`config.mk`:
```
export PLATFORM = asap7
export DESIGN_NAME = ls_moment_acc_flat
export DESIGN_NICKNAME = d
export VERILOG_FILES = /design/src/rtl/ls_moment_acc_if.sv /design/src/rtl/ls_moment_acc.sv /design/src/flat_wrapper.sv
export SDC_FILE = /design/constraint.sdc
export NUM_CORES = 2
export LEC_CHECK = 0
export BUFFER_PORTS_ARGS = -buffer_cell BUFx4_ASAP7_75t_R
export CAP_MARGIN = 20
export CELL_PAD_IN_SITES_DETAIL_PLACEMENT = 1
export CELL_PAD_IN_SITES_GLOBAL_PLACEMENT = 1
export CORE_UTILIZATION = 45
export CORNER = TC
export CTS_CLUSTER_SIZE = 20
export DETAILED_ROUTE_END_ITERATION = 12
export HOLD_SLACK_MARGIN = 8.0
export PLACE_DENSITY_LB_ADDON = 0.1
export SYNTH_ARGS = -nofsm -noshare
export SYNTH_HDL_FRONTEND = slang
export SYNTH_SLANG_ARGS = --single-unit
```
`constraint.sdc`:
```
# times in ps, capacitances in fF
create_clock -name clk -period 2850 [get_ports clk]
set_input_delay 142.5 -clock clk [delete_from_list [all_inputs] [get_ports clk]]
set_output_delay 142.5 -clock clk [all_outputs]
set_load 10 [all_outputs]
```
`src/rtl/ls_moment_acc_if.sv`:
```
// Sample-in / results-out bundle for the least-squares moment accumulator.
// The slave modport is the accumulator; the master modport is whoever feeds and drains it.
interface ls_moment_acc_if #(
    parameter int XW   = 12,
    parameter int YW   = 12,
    parameter int DEG  = 2,
    parameter int ACCW = 56
);
    logic                         start;
    logic                         in_valid;
    logic                         in_ready;
    logic [XW-1:0]                x_in;
    logic [YW-1:0]                y_in;
    logic                         busy;
    logic                         out_valid;
    logic                         out_ready;
    logic [(2*DEG+1)*ACCW-1:0]    sx;
    logic [(DEG+1)*ACCW-1:0]      sxy;
    logic                         ovf;

    modport master (
        output start, in_valid, x_in, y_in, out_ready,
        input  in_ready, busy, out_valid, sx, sxy, ovf
    );

    modport slave (
        input  start, in_valid, x_in, y_in, out_ready,
        output in_ready, busy, out_valid, sx, sxy, ovf
    );
endinterface

```
`src/rtl/ls_moment_acc.sv`:
```
// Batch accumulator of power sums sum(x^k) and cross sums sum(y*x^k) for a degree-DEG
// polynomial least-squares fit, with a two-stage pipeline and a held result handshake.
module ls_moment_acc #(
    parameter int N    = 256,
    parameter int DEG  = 2,
    parameter int XW   = 12,
    parameter int YW   = 12,
    parameter int FRAC = 4,
    parameter int ACCW = 56
) (
    input  logic            clk,
    input  logic            rst,
    ls_moment_acc_if.slave  bus
);

    localparam int NSX  = 2 * DEG + 1;
    localparam int NSXY = DEG + 1;
    localparam int PW   = 2 * DEG * XW;     // exact width of x^(2*DEG)
    localparam int YPW  = YW + DEG * XW;    // exact width of y*x^DEG
    localparam int CW   = (N > 1) ? $clog2(N) : 1;
    localparam logic [CW-1:0] CNT_LAST = CW'(N - 1);

    // FRAC only documents where the binary points sit; nothing is rescaled here.
    if (FRAC > XW || FRAC > YW) begin : g_frac_wider_than_sample
    end

    typedef enum logic [1:0] {
        S_IDLE  = 2'd0,
        S_ACC   = 2'd1,
        S_DRAIN = 2'd2,
        S_DONE  = 2'd3
    } state_t;

    state_t          r_state;
    state_t          w_state_next;
    logic            w_in_ready;
    logic            w_busy;
    logic            w_out_valid;
    logic            w_clear;
    logic            w_accept;

    logic [CW-1:0]   r_cnt;
    logic [XW-1:0]   r_x;
    logic [YW-1:0]   r_y;
    logic            r_s1_valid;
    logic            r_ovf;

    logic [PW-1:0]   w_pow  [0:NSX-1];
    logic [YPW-1:0]  w_ypow [0:NSXY-1];
    logic [NSX-1:0]  w_flag_sx;
    logic [NSXY-1:0] w_flag_sxy;

    always_ff @(posedge clk or posedge rst) begin
        if (rst) begin
            r_state <= S_IDLE;
        end else begin
            r_state <= w_state_next;
        end
    end

    always_comb begin
        w_state_next = r_state;
        w_in_ready   = 1'b0;
        w_busy       = 1'b0;
        w_out_valid  = 1'b0;
        w_clear      = 1'b0;
        case (r_state)
            S_IDLE: begin
                if (bus.start) begin
                    w_clear      = 1'b1;
                    w_state_next = S_ACC;
                end
            end
            S_ACC: begin
                w_in_ready = 1'b1;
                w_busy     = 1'b1;
                if (bus.in_valid && r_cnt == CNT_LAST) begin
                    w_state_next = S_DRAIN;
                end
            end
            S_DRAIN: begin
                // Stay until the final stage-1 sample has reached the accumulators.
                w_busy = 1'b1;
                if (!r_s1_valid) begin
                    w_state_next = S_DONE;
                end
            end
            S_DONE: begin
                w_out_valid = 1'b1;
                if (bus.out_ready) begin
                    if (bus.start) begin
                        w_clear      = 1'b1;
                        w_state_next = S_ACC;
                    end else begin
                        w_state_next = S_IDLE;
                    end
                end
            end
            default: w_state_next = S_IDLE;
        endcase
    end

    assign w_accept      = bus.in_valid & w_in_ready;
    assign bus.in_ready  = w_in_ready;
    assign bus.busy      = w_busy;
    assign bus.out_valid = w_out_valid;
    assign bus.ovf       = r_ovf;

    always_ff @(posedge clk or posedge rst) begin
        if (rst) begin
            r_cnt      <= '0;
            r_x        <= '0;
            r_y        <= '0;
            r_s1_valid <= 1'b0;
            r_ovf      <= 1'b0;
        end else begin
            r_s1_valid <= w_accept;
            if (w_accept) begin
                r_x <= bus.x_in;
                r_y <= bus.y_in;
            end
            if (w_clear) begin
                r_cnt <= '0;
            end else if (w_accept) begin
                r_cnt <= (r_cnt == CNT_LAST) ? '0 : r_cnt + CW'(1);
            end
            if (w_clear) begin
                r_ovf <= 1'b0;
            end else if (r_s1_valid && (|w_flag_sx || |w_flag_sxy)) begin
                r_ovf <= 1'b1;
            end
        end
    end

    assign w_pow[0] = PW'(1);
    for (genvar gi = 1; gi < NSX; gi++) begin : g_pow
        assign w_pow[gi] = w_pow[gi-1] * PW'(r_x);
    end

    for (genvar gi = 0; gi < NSXY; gi++) begin : g_ypow
        assign w_ypow[gi] = YPW'(r_y) * YPW'(w_pow[gi]);
    end

    for (genvar gi = 0; gi < NSX; gi++) begin : g_sx
        logic [ACCW-1:0] w_term;
        logic            w_trunc;
        logic [ACCW:0]   w_sum;
        logic [ACCW-1:0] r_acc;

        if (PW > ACCW) begin : g_cut
            assign w_term  = w_pow[gi][ACCW-1:0];
            assign w_trunc = |w_pow[gi][PW-1:ACCW];
        end else begin : g_fit
            assign w_term  = ACCW'(w_pow[gi]);
            assign w_trunc = 1'b0;
        end

        assign w_sum         = {1'b0, r_acc} + {1'b0, w_term};
        assign w_flag_sx[gi] = w_trunc | w_sum[ACCW];

        always_ff @(posedge clk or posedge rst) begin
            if (rst) begin
                r_acc <= '0;
            end else if (w_clear) begin
                r_acc <= '0;
            end else if (r_s1_valid) begin
                r_acc <= w_sum[ACCW-1:0];
            end
        end

        assign bus.sx[gi*ACCW +: ACCW] = r_acc;
    end

    for (genvar gi = 0; gi < NSXY; gi++) begin : g_sxy
        logic [ACCW-1:0] w_term;
        logic            w_trunc;
        logic [ACCW:0]   w_sum;
        logic [ACCW-1:0] r_acc;

        if (YPW > ACCW) begin : g_cut
            assign w_term  = w_ypow[gi][ACCW-1:0];
            assign w_trunc = |w_ypow[gi][YPW-1:ACCW];
        end else begin : g_fit
            assign w_term  = ACCW'(w_ypow[gi]);
            assign w_trunc = 1'b0;
        end

        assign w_sum          = {1'b0, r_acc} + {1'b0, w_term};
        assign w_flag_sxy[gi] = w_trunc | w_sum[ACCW];

        always_ff @(posedge clk or posedge rst) begin
            if (rst) begin
                r_acc <= '0;
            end else if (w_clear) begin
                r_acc <= '0;
            end else if (r_s1_valid) begin
                r_acc <= w_sum[ACCW-1:0];
            end
        end

        assign bus.sxy[gi*ACCW +: ACCW] = r_acc;
    end

endmodule

```
`src/flat_wrapper.sv`:
```
// flat-port wrapper written by rule: the top's interface ports become plain ports
module ls_moment_acc_flat 
#(
    parameter int N    = 256,
    parameter int DEG  = 2,
    parameter int XW   = 12,
    parameter int YW   = 12,
    parameter int FRAC = 4,
    parameter int ACCW = 56
)
  (clk, rst, bus_start, bus_in_valid, bus_x_in, bus_y_in, bus_out_ready, bus_in_ready, bus_busy, bus_out_valid, bus_sx, bus_sxy, bus_ovf);
  ls_moment_acc_if #(.XW(XW), .YW(YW), .DEG(DEG), .ACCW(ACCW)) bus_i ();
  input  logic clk;
  input  logic rst;
  input wire logic [$bits(bus_i.start)-1:0] bus_start;
  input wire logic [$bits(bus_i.in_valid)-1:0] bus_in_valid;
  input wire logic [$bits(bus_i.x_in)-1:0] bus_x_in;
  input wire logic [$bits(bus_i.y_in)-1:0] bus_y_in;
  input wire logic [$bits(bus_i.out_ready)-1:0] bus_out_ready;
  output wire logic [$bits(bus_i.in_ready)-1:0] bus_in_ready;
  output wire logic [$bits(bus_i.busy)-1:0] bus_busy;
  output wire logic [$bits(bus_i.out_valid)-1:0] bus_out_valid;
  output wire logic [$bits(bus_i.sx)-1:0] bus_sx;
  output wire logic [$bits(bus_i.sxy)-1:0] bus_sxy;
  output wire logic [$bits(bus_i.ovf)-1:0] bus_ovf;
  assign bus_i.start = bus_start;
  assign bus_i.in_valid = bus_in_valid;
  assign bus_i.x_in = bus_x_in;
  assign bus_i.y_in = bus_y_in;
  assign bus_i.out_ready = bus_out_ready;
  assign bus_in_ready = bus_i.in_ready;
  assign bus_busy = bus_i.busy;
  assign bus_out_valid = bus_i.out_valid;
  assign bus_sx = bus_i.sx;
  assign bus_sxy = bus_i.sxy;
  assign bus_ovf = bus_i.ovf;
  ls_moment_acc #(.N(N), .DEG(DEG), .XW(XW), .YW(YW), .FRAC(FRAC), .ACCW(ACCW)) u_core (.clk(clk), .rst(rst), .bus(bus_i));
endmodule
```
==> flow_summary_export.csv <==
group,metric,value,unit
worst_setup_path,crit_path_max_incr_delay,122,ps
cts,clkTransAtPathRegs,15,ps
worst_hold_path,min_to,"u_core.g_sx[3].r_acc[19]",
worst_setup_path,path_max_fanout,54,
cts,worstSkewPairLatency,94,ps
worst_hold_path,worstHoldStart,"u_core.g_sx[3].r_acc[19]",
sta,slew_headroom,2.00,%
worst_setup_path,crit_family,"adder cells",
worst_setup_path,critical_path_arrival,2820,ps
sta,slew_viol_final,0,
worst_setup_path,critPathLaunch,"u_core.r_x[5]",
placement,place_congestion,0.596,
worst_setup_path,setup.worst_path.end_class,"register",
floorplan,io_pins,481,
cells_and_area,most-common-layout-cells,"1824 x INVx1, 883 x FAx1, 752 x NOR2x1",
sta,fmax,363,MHz
sta,fin_crit,2757,ps
cells_and_area,final_nets,10293,
route,vias,76732,
cells_and_area,diodes,0,
sta,worst_pin_slew,314,ps
global_routing,grt_pass1_wl,42.8,mm
sta,setup_viol,0,
route,drt_iter0_markers,1542,
cts,clock_sinks,484,
floorplan,dieHeight,49.8,microns
worst_hold_path,min_path_cells,1,
cells_and_area,area_delta_synth_final,7.96,%
floorplan,die_area,2480,sq um
cells_and_area,drive_above_1_share,32.4,%
worst_setup_path,cp_slowest_cell,"FAx1",
cts,numCtsBuffers,34,
route,drc_errors,0,
floorplan,die_w,49.8,microns
worst_setup_path,rr_startpoint,"u_core.r_x[5]",
synth,syn_avg_cell_area,0.118,sq um
sta,rsz0062_at_grt,"no",
synth,ys_seq_area_share,17.8,%
placement,placed_cells,9768,
worst_setup_path,rr_endpoint,"u_core.g_sx[4].r_acc[50]",
cells_and_area,layout_commonest_cell,"INVx1",
floorplan,rows,176,
cts,htree_levels,2,
synth,synth_area,1030,sq um
worst_setup_path,reg2reg_depth,68,
cts,cts_root_buffer,"BUFx16f",
route,wl_per_cell,2.91,microns
sta,final.setup_skew,10.4,ps
synth,synth-async-reset-ratio,100,%
route,totalWireLength,28.6,mm
synth,yosysWarnings,1,
synth,netlist_instances,8689,
floorplan,coreArea,2270,sq um
worst_hold_path,hold_class,"register to register",
global_routing,gr-total-overflow,0,
sta,layout_worst_path_cycle_share,96.7,%
cts,tritoncts,"built",
worst_setup_path,critPathRequiredTime,2913,ps
cells_and_area,seq_area,183,sq um
cells_and_area,fillers,15943,
worst_setup_path,critPathLaunchType,"register",
worst_setup_path,critPathKind,"register to register",
synth,ys_types,50,
worst_setup_path,crit_buf_inv,12,
worst_setup_path,crit_path_frequent_cell,"FAx1",
route,drt_pass1_iterations,4,
global_routing,grt_max_degree,129,
placement,dpl.hpwl,22.1,mm
synth,synth_seq_cells,484,
route,postRouteAntennaNets,0,
job,drv_cap,0,
worst_setup_path,cp.depth,68,
cts,cts_hold_buf,0,
worst_setup_path,rrSetupSlack,93,ps
global_routing,groute.usage.overall,13.7,%
sta,tns,0,ps
cells_and_area,instances_no_fill,9839,
placement,io_buffers,480,
synth,ys.flop_type,"DFFASRHQNx1",
floorplan,start_util,45.3,%
cells_and_area,multi_input_area,732,sq um
route,vias_per_cell,7.80,
cts,clk_path_buf_depth,3,
global_routing,grt_pass1_vias,72218,
outcome,status,"complete, no violations",
sta,hold_viol,0,
-- flip-flops by register name, indices dropped and copies added (netlist names) --
name	count
u_core.g_sxy.r_acc	168
u_core.r_cnt	8
u_core.r_state	2
u_core.r_y	12
u_core.r_x	12
u_core.bus.ovf	1
u_core.g_sx.r_acc	280
u_core.r_s1_valid	1
-- kinds of logic (layout without fill, tap and decap cells) --
family	Yosys count	after routing	share of synthesized area, %
compound gates	1134	1134	13.0
fa+ha+maj	1132	1132	20.7
xor+xnor	800	800	12.5
simple gates	2877	2877	25.0
buf+inv	2261	2487	10.9
flops	484	484	17.8
other cells	1	484	0.00426
-- metrics by stage --
stage	hold slack, ps	setup WS (ps)	util (%)	cell area [sq um]
after floorplan	55.0	141	-	1050
after global placement	56.4	106	48.0	1090
after detailed placement	56.9	78.8	48.0	1090
after CTS	56.7	64.0	48.8	1110
after global routing	57.8	0.796	48.9	1110
final	56.5	92.7	48.9	1110
-- routing by layer --
layer | track usage (%) | vias up | part of all wire [%] | wire (microns)
M2 | 33.1 | 46120 | 38 | 10800
M5 | 1.33 | 4 | 1.3 | 379
M4 | 3.43 | 360 | 11 | 3070
M6 | 0 | 0 | 0 | 0
M1 | - | 26073 | - | -
M3 | 28.6 | 4175 | 50 | 14400
M7 | 0 | - | 0 | 0
-- worst reg2reg max path: cells and delay by family (launching register included) --
kind	cells	stage delay, ps
adder cells (fa/ha/maj)	17	890
XOR/XNOR	5	232
AND/OR/NAND/NOR	14	560
flip-flops	1	97
buffers and inverters	12	316
AO/OA/AOI/OAI	20	633
-- final cells by class --
type	instances	area share [%]
tap	441	1.16
tie	484	1.91
inverter	1827	7.21
multi-input combinational	5943	66.0
clock inverter	12	0.286
timing repair buffer	607	5.54
clock buffer	41	1.36
sequential	484	16.5
-- worst max-delay path by stage --
| stage | endpoint |
|---|---|
| detailed placement | u_core.g_sx[4].r_acc[49] |
| floorplan | u_core.g_sx[4].r_acc[50] |
| global placement | u_core.g_sx[4].r_acc[49] |
| CTS | u_core.g_sx[4].r_acc[50] |
| finish | u_core.g_sx[4].r_acc[50] |
| global route | u_core.g_sx[4].r_acc[50] |
-- cell usage after synthesis, types with 202 or more instances --
cell	number	area, sq um
FAx1	883	180
INVx1	1827	79.9
MAJx2	249	32.7
OAI21x1	218	25.4
OR2x2	485	42.4
NAND2x1	253	22.1
DFFASRHQNx1	484	183
AND2x2	416	36.4
NOR2x1	752	65.8
AND3x1	330	28.9
BUFx2	422	30.8
AO21x1	271	23.7
OR3x1	419	36.7
XNOR2x2	646	104
OA21x2	202	20.6
-- timing repair --
item | in CTS | in global routing
endpoints found under the setup margin | 0 | 12
hold endpoints to repair | 0 | 0
gates resized for setup | 0 | 0
setup buffers | 0 | 17
Power is not shown: default switching activity piles up to over one toggle a cycle in this logic, so the estimate is an artifact.
